==> src/rtl/fe_fetch_pkg.sv <==
// Shared types and constants for the b-risc instruction-fetch stage.
package fe_fetch_pkg;

   localparam int ADDR_W  = 32;
   localparam int INSTR_W = 32;

   // Canonical NOP: ADDI x0,x0,0.
   localparam logic [INSTR_W-1:0] INSTR_NOP = 32'h0000_0013;

   // One buffered instruction together with the address it was fetched from.
   typedef struct packed {
      logic [ADDR_W-1:0]  pc;
      logic [INSTR_W-1:0] instr;
   } fetch_entry_t;

   // Force a fetch address onto a word boundary.
   function automatic logic [ADDR_W-1:0] align_pc(input logic [ADDR_W-1:0] a);
      return a & ~{{(ADDR_W-2){1'b0}}, 2'b11};
   endfunction

endpackage

==> src/rtl/fe_fetch_if.sv <==
// Instruction-memory request/response bus between fetch (master) and imem (slave).
interface fe_fetch_if;
   import fe_fetch_pkg::*;

   logic               o_imem_req;
   logic [ADDR_W-1:0]  o_imem_addr;
   logic               i_imem_gnt;
   logic               i_imem_rvalid;
   logic [INSTR_W-1:0] i_imem_rdata;

   modport master (
      output o_imem_req,
      output o_imem_addr,
      input  i_imem_gnt,
      input  i_imem_rvalid,
      input  i_imem_rdata
   );

   modport slave (
      input  o_imem_req,
      input  o_imem_addr,
      output i_imem_gnt,
      output i_imem_rvalid,
      output i_imem_rdata
   );

endinterface

==> src/rtl/fe_fetch_fifo.sv <==
// Small synchronous FIFO with flush; head is the oldest entry, count the occupancy.
module fe_fifo
   import fe_fetch_pkg::*;
#(
   parameter int  WIDTH = ADDR_W + INSTR_W,
   parameter int  DEPTH = 2,
   localparam int CNT_W = $clog2(DEPTH + 1),
   localparam int PTR_W = (DEPTH > 1) ? $clog2(DEPTH) : 1
) (
   input  logic             clk,
   input  logic             clr,
   input  logic             push,
   input  logic             pop,
   input  logic             flush,
   input  logic [WIDTH-1:0] din,
   output logic [WIDTH-1:0] head,
   output logic [CNT_W-1:0] count
);

   logic [WIDTH-1:0] mem [DEPTH];
   logic [PTR_W-1:0] rd_ptr;
   logic [PTR_W-1:0] wr_ptr;
   logic             empty;
   logic             full;
   logic             do_push;
   logic             do_pop;

   function automatic logic [PTR_W-1:0] ptr_inc(input logic [PTR_W-1:0] p);
      return (p == PTR_W'(DEPTH - 1)) ? '0 : p + PTR_W'(1);
   endfunction

   assign empty   = (count == '0);
   assign full    = (count == CNT_W'(DEPTH));
   assign do_pop  = pop && !empty;
   // A pop in the same cycle frees the slot, so push+pop on a full FIFO is legal.
   assign do_push = push && (!full || do_pop);
   assign head    = mem[rd_ptr];

   // Pointer and occupancy bookkeeping; flush empties the queue and wins over push.
   always_ff @(posedge clk or posedge clr) begin
      if (clr) begin
         rd_ptr <= '0;
         wr_ptr <= '0;
         count  <= '0;
      end else if (flush) begin
         rd_ptr <= '0;
         wr_ptr <= '0;
         count  <= '0;
      end else begin
         if (do_push) wr_ptr <= ptr_inc(wr_ptr);
         if (do_pop)  rd_ptr <= ptr_inc(rd_ptr);
         count <= count + CNT_W'(do_push) - CNT_W'(do_pop);
      end
   end

   // Entry storage is pure data and carries no reset.
   always_ff @(posedge clk) begin
      if (do_push && !flush) mem[wr_ptr] <= din;
   end

endmodule

==> src/rtl/fe_fetch.sv <==
// Instruction fetch: in-order imem requests, a response buffer, and the id-facing output register.
module fe_fetch
   import fe_fetch_pkg::*;
#(
   parameter logic [ADDR_W-1:0] RESET_PC   = '0,
   parameter int                FIFO_DEPTH = 2
) (
   input  logic               clk,
   input  logic               clr,
   input  logic               stall,
   input  logic               i_redirect_en,
   input  logic [ADDR_W-1:0]  i_redirect_pc,
   fe_fetch_if.master         imem,
   output logic [ADDR_W-1:0]  o_pc,
   output logic [INSTR_W-1:0] o_instr,
   output logic               o_valid
);

   localparam int CNT_W = $clog2(FIFO_DEPTH + 1);
   localparam int SUM_W = CNT_W + 2;
   localparam int ENT_W = $bits(fetch_entry_t);

   logic [ADDR_W-1:0] fetch_pc;
   logic [CNT_W-1:0]  drop;
   logic [CNT_W-1:0]  outstanding;
   logic [CNT_W-1:0]  buf_count;
   logic [ADDR_W-1:0] req_addr_head;
   fetch_entry_t      buf_head;
   fetch_entry_t      resp_entry;
   logic [SUM_W-1:0]  in_use;
   logic              req;
   logic              issue;
   logic              resp_any;
   logic              resp_drop;
   logic              resp_keep;

   // Every slot that will eventually need buffer space counts: buffered words,
   // live requests and requests whose responses are still to be thrown away.
   assign in_use = SUM_W'(buf_count) + SUM_W'(outstanding) + SUM_W'(drop);
   assign req    = !clr && !i_redirect_en && (in_use < SUM_W'(FIFO_DEPTH));
   assign issue  = req && imem.i_imem_gnt;

   assign imem.o_imem_req  = req;
   assign imem.o_imem_addr = fetch_pc;

   // Responses return in order: stale ones (drop) are always older than live ones.
   assign resp_any  = imem.i_imem_rvalid && ((drop != '0) || (outstanding != '0));
   assign resp_drop = imem.i_imem_rvalid && (drop != '0);
   assign resp_keep = imem.i_imem_rvalid && (drop == '0) && (outstanding != '0);

   assign resp_entry.pc    = req_addr_head;
   assign resp_entry.instr = imem.i_imem_rdata;

   // Addresses of live requests; its occupancy is the outstanding count.
   fe_fifo #(
      .WIDTH (ADDR_W),
      .DEPTH (FIFO_DEPTH)
   ) u_addr_fifo (
      .clk   (clk),
      .clr   (clr),
      .push  (issue),
      .pop   (resp_keep),
      .flush (i_redirect_en),
      .din   (fetch_pc),
      .head  (req_addr_head),
      .count (outstanding)
   );

   // Returned instructions waiting for the output register.
   fe_fifo #(
      .WIDTH (ENT_W),
      .DEPTH (FIFO_DEPTH)
   ) u_instr_fifo (
      .clk   (clk),
      .clr   (clr),
      .push  (resp_keep && !i_redirect_en),
      .pop   (!stall && !i_redirect_en),
      .flush (i_redirect_en),
      .din   (resp_entry),
      .head  (buf_head),
      .count (buf_count)
   );

   // Fetch PC and count of responses owed to a squashed stream.
   always_ff @(posedge clk or posedge clr) begin
      if (clr) begin
         fetch_pc <= RESET_PC;
         drop     <= '0;
      end else if (i_redirect_en) begin
         fetch_pc <= align_pc(i_redirect_pc);
         drop     <= drop + outstanding - CNT_W'(resp_any);
      end else begin
         if (issue)     fetch_pc <= fetch_pc + ADDR_W'(4);
         if (resp_drop) drop     <= drop - CNT_W'(1);
      end
   end

   // Output register toward id: redirect squashes, stall holds, otherwise pop or bubble.
   always_ff @(posedge clk or posedge clr) begin
      if (clr) begin
         o_valid <= 1'b0;
         o_instr <= INSTR_NOP;
         o_pc    <= RESET_PC;
      end else if (i_redirect_en) begin
         o_valid <= 1'b0;
         o_instr <= INSTR_NOP;
      end else if (!stall) begin
         if (buf_count != '0) begin
            o_valid <= 1'b1;
            o_instr <= buf_head.instr;
            o_pc    <= buf_head.pc;
         end else begin
            o_valid <= 1'b0;
            o_instr <= INSTR_NOP;
         end
      end
   end

   // A response with nothing in flight is a memory protocol violation.
   a_no_orphan_rvalid : assert property (@(posedge clk) disable iff (clr)
      !(imem.i_imem_rvalid && (outstanding == '0) && (drop == '0)));

endmodule

==> src/flat_wrapper.sv <==
// flat-port wrapper written by rule: the top's interface ports become plain ports
module fe_fetch_flat import fe_fetch_pkg::*;
#(
   parameter logic [ADDR_W-1:0] RESET_PC   = '0,
   parameter int                FIFO_DEPTH = 2
)
  (clk, clr, stall, i_redirect_en, i_redirect_pc, o_pc, o_instr, o_valid, imem_o_imem_req, imem_o_imem_addr, imem_i_imem_gnt, imem_i_imem_rvalid, imem_i_imem_rdata);
  fe_fetch_if imem_i ();
  input  logic clk;
  input  logic clr;
  input  logic stall;
  input  logic i_redirect_en;
  input  logic [ADDR_W-1:0] i_redirect_pc;
  output logic [ADDR_W-1:0] o_pc;
  output logic [INSTR_W-1:0] o_instr;
  output logic o_valid;
  output wire logic [$bits(imem_i.o_imem_req)-1:0] imem_o_imem_req;
  output wire logic [$bits(imem_i.o_imem_addr)-1:0] imem_o_imem_addr;
  input wire logic [$bits(imem_i.i_imem_gnt)-1:0] imem_i_imem_gnt;
  input wire logic [$bits(imem_i.i_imem_rvalid)-1:0] imem_i_imem_rvalid;
  input wire logic [$bits(imem_i.i_imem_rdata)-1:0] imem_i_imem_rdata;
  assign imem_o_imem_req = imem_i.o_imem_req;
  assign imem_o_imem_addr = imem_i.o_imem_addr;
  assign imem_i.i_imem_gnt = imem_i_imem_gnt;
  assign imem_i.i_imem_rvalid = imem_i_imem_rvalid;
  assign imem_i.i_imem_rdata = imem_i_imem_rdata;
  fe_fetch #(.RESET_PC(RESET_PC), .FIFO_DEPTH(FIFO_DEPTH)) u_core (.clk(clk), .clr(clr), .stall(stall), .i_redirect_en(i_redirect_en), .i_redirect_pc(i_redirect_pc), .imem(imem_i), .o_pc(o_pc), .o_instr(o_instr), .o_valid(o_valid));
endmodule
==> config.mk <==
export PLATFORM = ihp-sg13g2
export DESIGN_NAME = fe_fetch_flat
export DESIGN_NICKNAME = d
export VERILOG_FILES = /design/src/rtl/fe_fetch_pkg.sv /design/src/rtl/fe_fetch_if.sv /design/src/rtl/fe_fetch_fifo.sv /design/src/rtl/fe_fetch.sv /design/src/flat_wrapper.sv
export SDC_FILE = /design/constraint.sdc
export NUM_CORES = 1
export LEC_CHECK = 0
export ABC_CLOCK_PERIOD_IN_PS = 5950
export BUFFER_PORTS_ARGS = -buffer_cell sg13g2_buf_2
export CAP_MARGIN = 20
export CORE_ASPECT_RATIO = 0.5
export CORE_MARGIN = 20
export CORE_UTILIZATION = 62
export CTS_CLUSTER_SIZE = 6
export DETAILED_ROUTE_END_ITERATION = 10
export PLACE_DENSITY = 0.84
export SKIP_CTS_REPAIR_TIMING = 1
export SYNTH_ARGS = -nofsm -noshare
export SYNTH_HDL_FRONTEND = slang
export SYNTH_SLANG_ARGS = --single-unit
export TNS_END_PERCENT = 30
==> constraint.sdc <==
create_clock -name clk -period 5.95 [get_ports clk]
set_clock_uncertainty 0.2 [all_clocks]
set_input_delay 1.19 -clock clk [delete_from_list [all_inputs] [get_ports clk]]
set_output_delay 1.19 -clock clk [all_outputs]
set_load 0.05 [all_outputs]
==> load_flow_metrics.sql, run 1 <==
INSERT INTO impl_metrics (metric_group, metric, value, unit) VALUES
('global_routing', 'global_route.usage.total', '10.0', '%'),
('finish', 'flow.area_growth_from_synthesis', '19.5', '%'),
('worst_setup_path', 'critical_path_required_time', '5.89', 'ns'),
('sta', 'drv_fanout', '0', ''),
('floorplanning', 'effective_utilization_at_floorplan', '63.8', '%'),
('synthesis', 'synth-main-ff-cell', 'sg13g2_dfrbpq_1', ''),
('route', 'drt-wirelength-per-cell', '29.4', 'µm'),
('worst_setup_path', 'reg2reg_depth', '9', ''),
('flow_run', 'drv_cap', '0', ''),
('clock_network', 'clk_transition_reported_paths', '0.02', 'ns'),
('clock_network', 'cts_tree', 'done', ''),
('sta', 'sum_neg_setup_slack', '0', 'ns'),
('floorplanning', 'die_area', '0.0575', 'mm²'),
('worst_setup_path', 'timing.critical_path.max_delay_family', 'buffers and inverters', ''),
('min_path', 'hold_path_startpoint', 'u_core.o_pc[4]', ''),
('min_path', 'hold_worst_path_end', 'u_core.o_pc[4]', ''),
('synthesis', 'synth.ff_latch_count', '287', ''),
('worst_setup_path', 'timing.critical_path.buf_inv', '5', ''),
('sta', 'final-hold-violation-count', '0', ''),
('worst_setup_path', 'worstSetupEndpointType', 'register', ''),
('floorplanning', 'die_x', '320', 'µm'),
('synthesis', 'syn_inst', '1105', ''),
('worst_setup_path', 'setup.worst_path.class', 'input pin to register', ''),
('power', 'max_rail_drop_vdd', '5.45', 'mV'),
('worst_setup_path', 'path_cells', 'buf_2, nand2b_2, nor3_2, o21ai_1, nor3_2, buf_1, buf_1, buf_1, buf_1, mux2_1', ''),
('global_routing', 'grt_antenna_before_repair', '0', ''),
('placement', 'place.gp.congestion', '0.500', ''),
('clock_network', 'cts-htree-levels', '3', ''),
('sta', 'finalCritPeriodShare', '57.0', '%'),
('floorplanning', 'row_count', '36', ''),
('worst_setup_path', 'worstSetupStartpoint', 'imem_i_imem_rvalid', ''),
('route', 'drc_violations', '0', ''),
('outcome', 'outcome', 'finished clean', ''),
('worst_setup_path', 'worst_r2r_startpoint', 'u_core.drop[0]', ''),
('route', 'vias_per_cell', '6.05', ''),
('sta', 'timing_max_transition_violations_final', '0', ''),
('min_path', 'hold_path_depth', '2', ''),
('sta', 'final.hold.worst_slack', '0.107', 'ns'),
('placement', 'dp.cells', '1452', ''),
('worst_setup_path', 'worst_path_max_stage_delay', '0.28', 'ns'),
('global_routing', 'first_global_vias', '9547', ''),
('finish', 'post_route_cells_drive_above_1_share', '15.2', '%'),
('floorplanning', 'die_height', '180', 'µm'),
('sta', 'worstMarginPinSlew', '0.525', 'ns'),
('clock_network', 'cts_num_sinks', '287', ''),
('global_routing', 'grt_start_max_net_pins', '9', ''),
('route', 'dr_total_vias', '9142', ''),
('finish', 'final_layout_net_count', '1581', ''),
('sta', 'maximum_achievable_frequency', '295', 'MHz'),
('sta', 'timing.final.crit_period', '3.39', 'ns'),
('synthesis', 'synth.avg_cell_area', '22.0', 'µm²'),
('finish', 'leading_cell_type_in_the_layout_fill_and_taps_excluded', 'sg13g2_dfrbpq_1', ''),
('min_path', 'hp-class', 'register to register', ''),
('route', 'metal4WireLength', '1.25', 'mm'),
('floorplanning', 'io-pin-count', '168', ''),
('synthesis', 'yosys_warnings', '1', ''),
('finish', 'antenna_cells_inserted', '0', ''),
('worst_setup_path', 'kind_of_start_point_of_the_critical_path', 'input pin', ''),
('finish', 'post_layout_nonfiller_instances', '1510', ''),
('route', 'detail-route-antenna-nets', '0', ''),
('clock_network', 'cts-root-to-sink-buffers', '3', ''),
('route', 'drt_iter0_drc', '473', ''),
('worst_setup_path', 'cpMostUsedCell', 'sg13g2_buf_1', ''),
('clock_network', 'tritoncts.num_buffers', '57', ''),
('sta', 'rsz0062_at_grt', 'false', ''),
('floorplanning', 'num_tap_cells', '0', ''),
('power', 'power.density', '221', 'mW/mm²'),
('sta', 'timing.max_slew.rel_slack', '79.1', '%'),
('worst_setup_path', 'worst-path-max-fanout', '8', ''),
('clock_network', 'clock_latency', '0.26', 'ns'),
('worst_setup_path', 'reg2reg_setup_slack', '3.37', 'ns');
worst min-delay path: cells and delay by family (launching register included):
family	cells	cell delay, ns
AO/OA/AOI/OAI	1	0.03
flip-flops	1	0.17
AND/OR/NAND/NOR	1	0.06
cells in the mapped netlist (8+ instances only):
master	instances	area [µm²]
sg13g2_dfrbpq_1	287	14100
sg13g2_o21ai_1	31	281
sg13g2_a21oi_1	77	699
sg13g2_and2_1	10	90.7
sg13g2_a22oi_1	42	456
sg13g2_inv_1	49	267
sg13g2_nor2_1	49	356
sg13g2_buf_16	14	635
sg13g2_buf_1	64	464
sg13g2_mux2_1	249	4520
sg13g2_nand2_1	42	305
sg13g2_nor4_1	9	98.0
sg13g2_and3_1	8	102
sg13g2_buf_2	21	191
sg13g2_nand3_1	24	218
sg13g2_nor2b_1	40	363
sg13g2_nor3_1	8	72.6
sg13g2_nand4_1	16	174
sg13g2_xnor2_1	12	174
registers in the layout (all words and copies together) (netlist names):
signal                      cells
u_core.u_addr_fifo.mem         60
u_core.u_instr_fifo.count       2
u_core.u_addr_fifo.rd_ptr       1
u_core.imem.o_imem_addr        30
u_core.o_valid                  1
u_core.u_instr_fifo.mem       124
u_core.o_instr                 32
u_core.u_instr_fifo.wr_ptr      1
u_core.u_instr_fifo.rd_ptr      1
u_core.u_addr_fifo.wr_ptr       1
u_core.o_pc                    30
u_core.drop                     2
u_core.u_addr_fifo.count        2
metrics by stage:
step	cell area (µm²)	util [%]	setup slack, ns	total power [mW]
after CTS	29000	76.3	2.58	6.42
after detailed placement	26400	69.5	2.34	4.41
after global routing	29000	76.3	2.39	6.60
after global placement	26400	69.5	2.40	4.36
after floorplan	25600	-	2.58	4.14
final	29000	76.3	2.56	6.41
layout make-up:
class	count	area, µm²
clock buffer	57	2590
fill	1394	9010
multi-input combinational	662	8500
clock inverter	1	5.44
timing repair buffer	266	2220
sequential	287	14100
tie	188	1360
inverter	49	267
cells by family (layout without fill, tap and decap cells):
| family | Yosys count | after routing | share of synthesized area [%] |
|---|---|---|---|
| compound gates | 157 | 157 | 6.30 |
| other cells | 2 | 188 | 0.0598 |
| mux | 249 | 249 | 18.6 |
| buf+inv | 154 | 373 | 6.96 |
| flops | 287 | 287 | 57.9 |
| simple gates | 242 | 242 | 9.27 |
| xor+xnor | 14 | 14 | 0.838 |
report_power, final:
group	internal [mW]	total (mW)	switching, mW
Sequential	3.28	3.47	0.193
Combinational	0.433	0.937	0.503
Clock	1.39	2.00	0.609
Total	5.10	6.41	1.31
routing by layer:
| layer | share of wire, % | up-vias | global-route usage [%] |
|---|---|---|---|
| Metal1 | - | 4692 | - |
| Metal2 | 58 | 4203 | 27.6 |
| Metal3 | 39 | 247 | 14.1 |
| Metal4 | 2.8 | 0 | 0.101 |
| Metal5 | 0 | - | 0 |
worst max path at each step:
stage	end	cells after the start	slack, ns
global placement	u_core.u_instr_fifo.mem[0][10]	10	2.40
floorplan	u_core.drop[0]	1	2.58
detailed placement	u_core.u_instr_fifo.mem[0][3]	10	2.34
global route	u_core.u_instr_fifo.mem[0][3]	10	2.39
finish	u_core.u_instr_fifo.mem[0][3]	10	2.56
CTS	u_core.u_instr_fifo.mem[0][3]	10	2.58
Power figures use the tool's default switching activity.
==> inputs of run 2 (changes only) <==
--- a/config.mk
+++ b/config.mk
@@ -5,15 +5,15 @@
 export SDC_FILE = /design/constraint.sdc
 export NUM_CORES = 1
 export LEC_CHECK = 0
-export ABC_CLOCK_PERIOD_IN_PS = 5950
+export ABC_CLOCK_PERIOD_IN_PS = 3600
 export BUFFER_PORTS_ARGS = -buffer_cell sg13g2_buf_2
 export CAP_MARGIN = 20
 export CORE_ASPECT_RATIO = 0.5
 export CORE_MARGIN = 20
-export CORE_UTILIZATION = 62
+export CORE_UTILIZATION = 58
 export CTS_CLUSTER_SIZE = 6
 export DETAILED_ROUTE_END_ITERATION = 10
-export PLACE_DENSITY = 0.84
+export PLACE_DENSITY = 0.79
 export SKIP_CTS_REPAIR_TIMING = 1
 export SYNTH_ARGS = -nofsm -noshare
 export SYNTH_HDL_FRONTEND = slang
==> constraint.sdc (replaced) <==
create_clock -name clk -period 3.6 [get_ports clk]
set_clock_uncertainty 0.2 [all_clocks]
set_input_delay 0.72 -clock clk [delete_from_list [all_inputs] [get_ports clk]]
set_output_delay 0.72 -clock clk [all_outputs]
set_load 0.05 [all_outputs]
==> load_flow_metrics.sql, run 2 (synthesis gave the netlist of run 1 again) <==
INSERT INTO impl_metrics (metric_group, metric, value, unit) VALUES
('worst_setup_path', 'reg2reg_to', 'u_core.u_instr_fifo.mem[0][23]', ''),
('clock_network', 'cts_tree', 'done', ''),
('worst_setup_path', 'reg2reg_depth', '7', ''),
('finish', 'post_route_cells_drive_above_1_share', '15.5', '%'),
('route', 'wl', '43.4', 'mm'),
('worst_setup_path', 'worst_path_max_stage_delay', '0.33', 'ns'),
('floorplanning', 'die_height', '185', 'µm'),
('power', 'proportion_of_power_drawn_by_flip_flops_and_latches', '54.2', '%'),
('clock_network', 'cts-htree-levels', '3', ''),
('global_routing', 'grt_antenna_before_repair', '0', ''),
('route', 'metal2Wirelength', '24.4', 'mm'),
('finish', 'largest_register_ffs', '124', ''),
('global_routing', 'grt_first_pass_wirelength', '67.8', 'mm'),
('flow_run', 'drv_cap', '0', ''),
('floorplanning', 'row_count', '37', ''),
('worst_setup_path', 'cp_data_arrival_time', '2.46', 'ns'),
('worst_setup_path', 'crit_slowest_cell', 'sg13g2_nor3_2', ''),
('min_path', 'hold_path_startpoint', 'u_core.o_pc[3]', ''),
('sta', 'drv_fanout', '0', ''),
('global_routing', 'global_route.overflow_total', '0', ''),
('sta', 'finalCritPeriodShare', '70.2', '%'),
('sta', 'maximum_achievable_frequency', '396', 'MHz'),
('clock_network', 'clock_latency', '0.26', 'ns'),
('worst_setup_path', 'kind_of_start_point_of_the_critical_path', 'input pin', ''),
('worst_setup_path', 'path_cells', 'buf_2, nand2b_2, nor3_2, o21ai_1, nor3_2, buf_2, buf_1, mux2_1', ''),
('route', 'dr_total_vias', '8925', ''),
('power', 'clock_power_share', '31.2', '%'),
('worst_setup_path', 'worst-path-max-fanout', '8', ''),
('power', 'swShare', '20.2', '%'),
('route', 'drt-wirelength-per-cell', '28.6', 'µm'),
('sta', 'timing.final.crit_period', '2.53', 'ns'),
('outcome', 'outcome', 'finished clean', ''),
('power', 'max_rail_drop_vdd', '5.93', 'mV'),
('worst_setup_path', 'reg2reg_setup_slack', '1.37', 'ns'),
('floorplanning', 'effective_utilization_at_floorplan', '60.0', '%'),
('floorplanning', 'io-pin-count', '168', ''),
('clock_network', 'cts-root-to-sink-buffers', '3', ''),
('worst_setup_path', 'setup.worst_path.class', 'input pin to register', ''),
('floorplanning', 'num_tap_cells', '0', ''),
('power', 'comb_power_share', '14.6', '%'),
('finish', 'flow.area_growth_from_synthesis', '19.8', '%'),
('min_path', 'hold_worst_path_end', 'u_core.o_pc[3]', ''),
('sta', 'sum_neg_setup_slack', '0', 'ns'),
('placement', 'place.gp.congestion', '0.497', ''),
('sta', 'setup_viol_count_final', '0', ''),
('finish', 'most-common-layout-cells', 'sg13g2_dfrbpq_1, sg13g2_mux2_1, sg13g2_tiehi', ''),
('finish', 'top_regs', 'u_core.u_instr_fifo.mem x124, u_core.u_addr_fifo.mem x60, u_core.o_instr x32', ''),
('clock_network', 'tritoncts.num_buffers', '57', ''),
('min_path', 'hp-class', 'register to register', ''),
('finish', 'fill_cells', '1647', ''),
('sta', 'final-hold-violation-count', '0', ''),
('route', 'metal3WireLength', '17.6', 'mm'),
('sta', 'timing_max_transition_violations_final', '0', ''),
('worst_setup_path', 'worstSetupEndpointType', 'register', ''),
('finish', 'final_layout_net_count', '1587', ''),
('power', 'netSwitchingPower', '2.13', 'mW'),
('finish', 'antenna_cells_inserted', '0', ''),
('placement', 'dpl-instance-area', '0.0265', 'mm²'),
('route', 'metal4WireLength', '1.32', 'mm'),
('route', 'detail_route.first_pass.iterations', '5', ''),
('finish', 'max_flop_register', 'u_core.u_instr_fifo.mem', ''),
('route', 'detail-route-antenna-nets', '0', ''),
('sta', 'rsz0062_at_grt', 'false', ''),
('clock_network', 'clk_transition_reported_paths', '0.02', 'ns'),
('global_routing', 'grt_start_max_net_pins', '9', ''),
('finish', 'final_area', '0.0291', 'mm²'),
('global_routing', 'first_global_vias', '9711', ''),
('min_path', 'hold_path_depth', '2', ''),
('worst_setup_path', 'critical_path_required_time', '3.54', 'ns'),
('route', 'drt_iter0_drc', '551', ''),
('placement', 'hpwl', '33.0', 'mm'),
('power', 'power.density', '364', 'mW/mm²'),
('finish', 'leading_cell_type_in_the_layout_fill_and_taps_excluded', 'sg13g2_dfrbpq_1', ''),
('route', 'drc_violations', '0', ''),
('worst_setup_path', 'worst_r2r_startpoint', 'u_core.drop[1]', ''),
('floorplanning', 'die_x', '329', 'µm'),
('sta', 'worstMarginPinSlew', '0.448', 'ns'),
('placement', 'buffer_ports.inserted', '161', ''),
('route', 'vias_per_cell', '5.89', ''),
('global_routing', 'global_route.usage.total', '9.31', '%'),
('floorplanning', 'area_of_the_placeable_core', '0.0404', 'mm²'),
('clock_network', 'cts_num_sinks', '287', ''),
('power', 'power.leakage', '939', 'nW'),
('power', 'internal_power', '8.43', 'mW'),
('floorplanning', 'die_area', '0.0608', 'mm²'),
('sta', 'timing.max_slew.rel_slack', '82.1', '%'),
('clock_network', 'clockRootBuffer', 'sg13g2_buf_16', '');
-- run 2: changes by cell type in the layout (fill, tap and decap cells not counted) --
cell | previous run | this run
sg13g2_buf_2 | 161 | 167
-- run 2: final cells by class --
class | instances | area (µm²) | area share (%)
inverters | 49 | 267 | 0.918
repair buffers | 272 | 2280 | 7.84
tie cells | 188 | 1360 | 4.70
clock inverters | 1 | 5.44 | 0.0187
clock buffers | 57 | 2590 | 8.90
multi-input cells | 662 | 8500 | 29.3
flip-flops and latches | 287 | 14100 | 48.4
-- run 2: metrics by stage --
step	total power [mW]	utilization (%)	worst slack, ns	instances	hold slack [ns]
after global placement	7.21	65.5	0.863	1458	0.0943
after floorplan	6.85	-	0.700	1291	0.0934
after detailed placement	7.30	65.5	0.777	1458	0.0945
final	10.6	71.9	1.07	1516	0.104
after CTS	10.6	71.9	1.07	1516	0.104
after global routing	10.9	71.9	0.870	1516	0.119
-- run 2: worst max-delay path by stage --
stage	from	end	slack (ns)	depth (start not counted)
after global routing	imem_i_imem_rvalid	u_core.u_instr_fifo.mem[1][38]	0.87	8
after CTS	imem_i_imem_rvalid	u_core.u_instr_fifo.mem[1][39]	1.07	8
after floorplan	clr	u_core.drop[0]	0.70	1
after detailed placement	imem_i_imem_rvalid	u_core.u_instr_fifo.mem[1][39]	0.78	8
final	imem_i_imem_rvalid	u_core.u_instr_fifo.mem[0][23]	1.07	8
after global placement	imem_i_imem_rvalid	u_core.u_instr_fifo.mem[1][39]	0.86	8
-- run 2: routing by layer --
layer,vias to the layer above,part of all wire [%],track usage (%)
Metal5,-,0.17,0
Metal4,8,3.0,0.365
Metal3,219,40,14.0
Metal2,3995,56,24.1
Metal1,4703,-,-
-- run 2: critical path: cells and delay by family --
kind	cells	cell delay, ns
simple gates	3	0.69
buf+inv	3	0.61
mux	1	0.23
compound gates	1	0.21
-- run 2: power by group through the flow --
stage | Sequential, mW | Clock [mW] | Combinational, mW
floorplan | 5.97 | 0 | 0.876
global placement | 5.72 | 0 | 1.49
detailed placement | 5.76 | 0 | 1.53
CTS | 5.74 | 3.33 | 1.55
global route | 5.79 | 3.45 | 1.67
finish | 5.73 | 3.30 | 1.54
==> inputs of run 3 (changes only) <==
--- a/config.mk
+++ b/config.mk
@@ -5,15 +5,15 @@
 export SDC_FILE = /design/constraint.sdc
 export NUM_CORES = 1
 export LEC_CHECK = 0
-export ABC_CLOCK_PERIOD_IN_PS = 3600
+export ABC_CLOCK_PERIOD_IN_PS = 2200
 export BUFFER_PORTS_ARGS = -buffer_cell sg13g2_buf_2
 export CAP_MARGIN = 20
 export CORE_ASPECT_RATIO = 0.5
 export CORE_MARGIN = 20
-export CORE_UTILIZATION = 58
+export CORE_UTILIZATION = 52
 export CTS_CLUSTER_SIZE = 6
 export DETAILED_ROUTE_END_ITERATION = 10
-export PLACE_DENSITY = 0.79
+export PLACE_DENSITY = 0.75
 export SKIP_CTS_REPAIR_TIMING = 1
 export SYNTH_ARGS = -nofsm -noshare
 export SYNTH_HDL_FRONTEND = slang
==> constraint.sdc (replaced) <==
create_clock -name clk -period 2.2 [get_ports clk]
set_clock_uncertainty 0.2 [all_clocks]
set_input_delay 0.44 -clock clk [delete_from_list [all_inputs] [get_ports clk]]
set_output_delay 0.44 -clock clk [all_outputs]
set_load 0.05 [all_outputs]
==> load_flow_metrics.sql, run 3 (synthesis gave the netlist of run 1 again) <==
INSERT INTO impl_metrics (metric_group, metric, value, unit) VALUES
('route', 'drc_violations', '0', ''),
('finish', 'final_area', '0.0293', 'mm²'),
('sta', 'setup_viol_count_final', '0', ''),
('clock_network', 'cts-root-to-sink-buffers', '3', ''),
('sta', 'worstMarginPinSlew', '0.400', 'ns'),
('flow_run', 'drv_cap', '0', ''),
('finish', 'final_layout_net_count', '1607', ''),
('finish', 'most-common-layout-cells', 'sg13g2_dfrbpq_1, sg13g2_mux2_1, sg13g2_tiehi', ''),
('sta', 'final-hold-violation-count', '0', ''),
('floorplanning', 'area_of_the_placeable_core', '0.0450', 'mm²'),
('finish', 'post_layout_nonfiller_instances', '1536', ''),
('finish', 'leading_cell_type_in_the_layout_fill_and_taps_excluded', 'sg13g2_dfrbpq_1', ''),
('sta', 'rsz0062_at_grt', 'false', ''),
('floorplanning', 'die_x', '345', 'µm'),
('power', 'max_rail_drop_vdd', '8.96', 'mV'),
('placement', 'dpl-instance-area', '0.0267', 'mm²'),
('power', 'power.leakage', '1210', 'nW'),
('power', 'swShare', '20.3', '%'),
('worst_setup_path', 'cp_data_arrival_time', '1.80', 'ns'),
('route', 'vias_per_cell', '5.86', ''),
('sta', 'drv_fanout', '0', ''),
('power', 'proportion_of_power_drawn_by_flip_flops_and_latches', '53.9', '%'),
('power', 'clock_power_share', '31.4', '%'),
('power', 'netSwitchingPower', '3.52', 'mW'),
('route', 'drt-wirelength-per-cell', '29.0', 'µm'),
('route', 'drt_iter0_drc', '384', ''),
('finish', 'largest_register_ffs', '124', ''),
('power', 'internal_power', '13.8', 'mW'),
('clock_network', 'cts-htree-levels', '3', ''),
('finish', 'sequential_cell_area', '0.0141', 'mm²'),
('floorplanning', 'io-pin-count', '168', ''),
('finish', 'top_regs', 'u_core.u_instr_fifo.mem x124, u_core.u_addr_fifo.mem x60, u_core.o_instr x32', ''),
('sta', 'finalCritPeriodShare', '84.1', '%'),
('floorplanning', 'row_count', '39', ''),
('placement', 'buffer_ports.inserted', '161', ''),
('placement', 'place.gp.congestion', '0.490', ''),
('worst_setup_path', 'kind_of_start_point_of_the_critical_path', 'register', ''),
('route', 'detail_route.first_pass.iterations', '4', ''),
('route', 'detail-route-antenna-nets', '0', ''),
('worst_setup_path', 'worst-path-max-fanout', '8', ''),
('global_routing', 'grt_start_max_net_pins', '9', ''),
('power', 'power', '17.3', 'mW'),
('clock_network', 'cts_num_sinks', '287', ''),
('sta', 'timing.max_slew.rel_slack', '84.0', '%'),
('global_routing', 'global_route.usage.total', '8.68', '%'),
('power', 'comb_power_share', '14.6', '%'),
('finish', 'finish.utilization', '65.2', '%'),
('worst_setup_path', 'setup.worst_path.class', 'register to register', ''),
('route', 'dr_total_vias', '9007', ''),
('finish', 'max_flop_register', 'u_core.u_instr_fifo.mem', ''),
('power', 'power.density', '591', 'mW/mm²'),
('finish', 'antenna_cells_inserted', '0', ''),
('floorplanning', 'die_height', '193', 'µm'),
('worst_setup_path', 'worstSetupEndpointType', 'register', ''),
('finish', 'fill_cells', '2033', ''),
('global_routing', 'global_route.overflow_total', '0', ''),
('global_routing', 'grt_antenna_before_repair', '0', ''),
('sta', 'sum_neg_setup_slack', '0', 'ns'),
('sta', 'timing_max_transition_violations_final', '0', ''),
('floorplanning', 'die_area', '0.0666', 'mm²'),
('worst_setup_path', 'critical_path_required_time', '2.15', 'ns'),
('route', 'wl', '44.6', 'mm'),
('sta', 'maximum_achievable_frequency', '541', 'MHz'),
('clock_network', 'clockRootBuffer', 'sg13g2_buf_16', ''),
('clock_network', 'tritoncts.num_buffers', '57', ''),
('finish', 'multiInputGateArea', '0.00850', 'mm²'),
('finish', 'flow.area_growth_from_synthesis', '20.9', '%'),
('floorplanning', 'effective_utilization_at_floorplan', '53.9', '%'),
('floorplanning', 'num_tap_cells', '0', ''),
('outcome', 'outcome', 'finished clean', ''),
('clock_network', 'cts_tree', 'done', ''),
('global_routing', 'grt_first_pass_wirelength', '68.0', 'mm'),
('sta', 'timing.final.crit_period', '1.85', 'ns'),
('clock_network', 'clk_transition_reported_paths', '0.02', 'ns'),
('placement', 'hpwl', '33.5', 'mm'),
('min_path', 'hp-class', 'register to register', ''),
('finish', 'post_route_cells_drive_above_1_share', '16.2', '%'),
('global_routing', 'first_global_vias', '9558', ''),
('clock_network', 'clock_latency', '0.28', 'ns'),
('placement', 'dp.cells', '1478', '');
==> run 3: changes by cell type in the layout (fill, tap and decap cells not counted) <==
| cell | delta |
|---|---|
| sg13g2_buf_1 | +7 |
| sg13g2_buf_2 | +5 |
| sg13g2_inv_1 | -1 |
| sg13g2_buf_4 | +2 |
| sg13g2_inv_2 | +1 |
| sg13g2_buf_8 | +6 |
==> run 3: path summary, 6_finish.rpt <==
check	startpoint	endpoint	slack, ns	cells past startpoint
max in group asynchronous	clr	u_core.o_pc[19]	0.92	4
worst max-delay path	u_core.imem.o_imem_addr[4]	u_core.imem.o_imem_addr[14]	0.35	5
worst max register to register	u_core.imem.o_imem_addr[4]	u_core.imem.o_imem_addr[14]	0.35	5
min in group asynchronous	clr	u_core.o_instr[28]	0.42	3
worst min register to register	u_core.o_pc[18]	u_core.o_pc[18]	0.1	2
worst min-delay path	u_core.o_pc[18]	u_core.o_pc[18]	0.1	2
==> run 3: area by class of cell <==
class | instances | area share, %
tie | 188 | 4.65
multi-input combinational | 662 | 29.0
clock buffer | 57 | 8.82
timing repair buffer | 292 | 8.67
sequential | 287 | 47.9
clock inverter | 1 | 0.0186
inverter | 49 | 0.916
==> run 3: power by group through the flow <==
stage / clock, mW / combinational [mW] / sequential (mW)
6_report: 5.45 / 2.53 / 9.35
5_1_grt: 5.68 / 2.75 / 9.46
4_1_cts: 5.50 / 2.56 / 9.36
3_5_place_dp: 0 / 2.53 / 9.41
3_3_place_gp: 0 / 2.48 / 9.34
2_1_floorplan: 0 / 1.43 / 9.76
==> run 3: routing by layer <==
layer,global-route usage (%),up-vias,wire (µm)
Metal1,-,4740,-
Metal2,22.2,4096,25100
Metal3,13.3,171,18400
Metal4,0.214,0,1050
Metal5,0,-,0
==> run 3: critical path, cell delays in order (launching register included) <==
cell	delay, ns
sg13g2_dfrbpq_1	0.26
sg13g2_and4_1	0.32
sg13g2_nand4_1	0.24
sg13g2_nand3b_1	0.39
sg13g2_or4_1	0.27
sg13g2_nand3_1	0.05
==> run 3: per-stage QoR <==
| stage | setup slack, ns | hold slack, ns |
|---|---|---|
| after global placement | 0.220 | 0.0915 |
| after CTS | 0.391 | 0.102 |
| after detailed placement | 0.180 | 0.0925 |
| final | 0.350 | 0.0998 |
| after floorplan | 0.447 | 0.0934 |
| after global routing | 0.279 | 0.0981 |
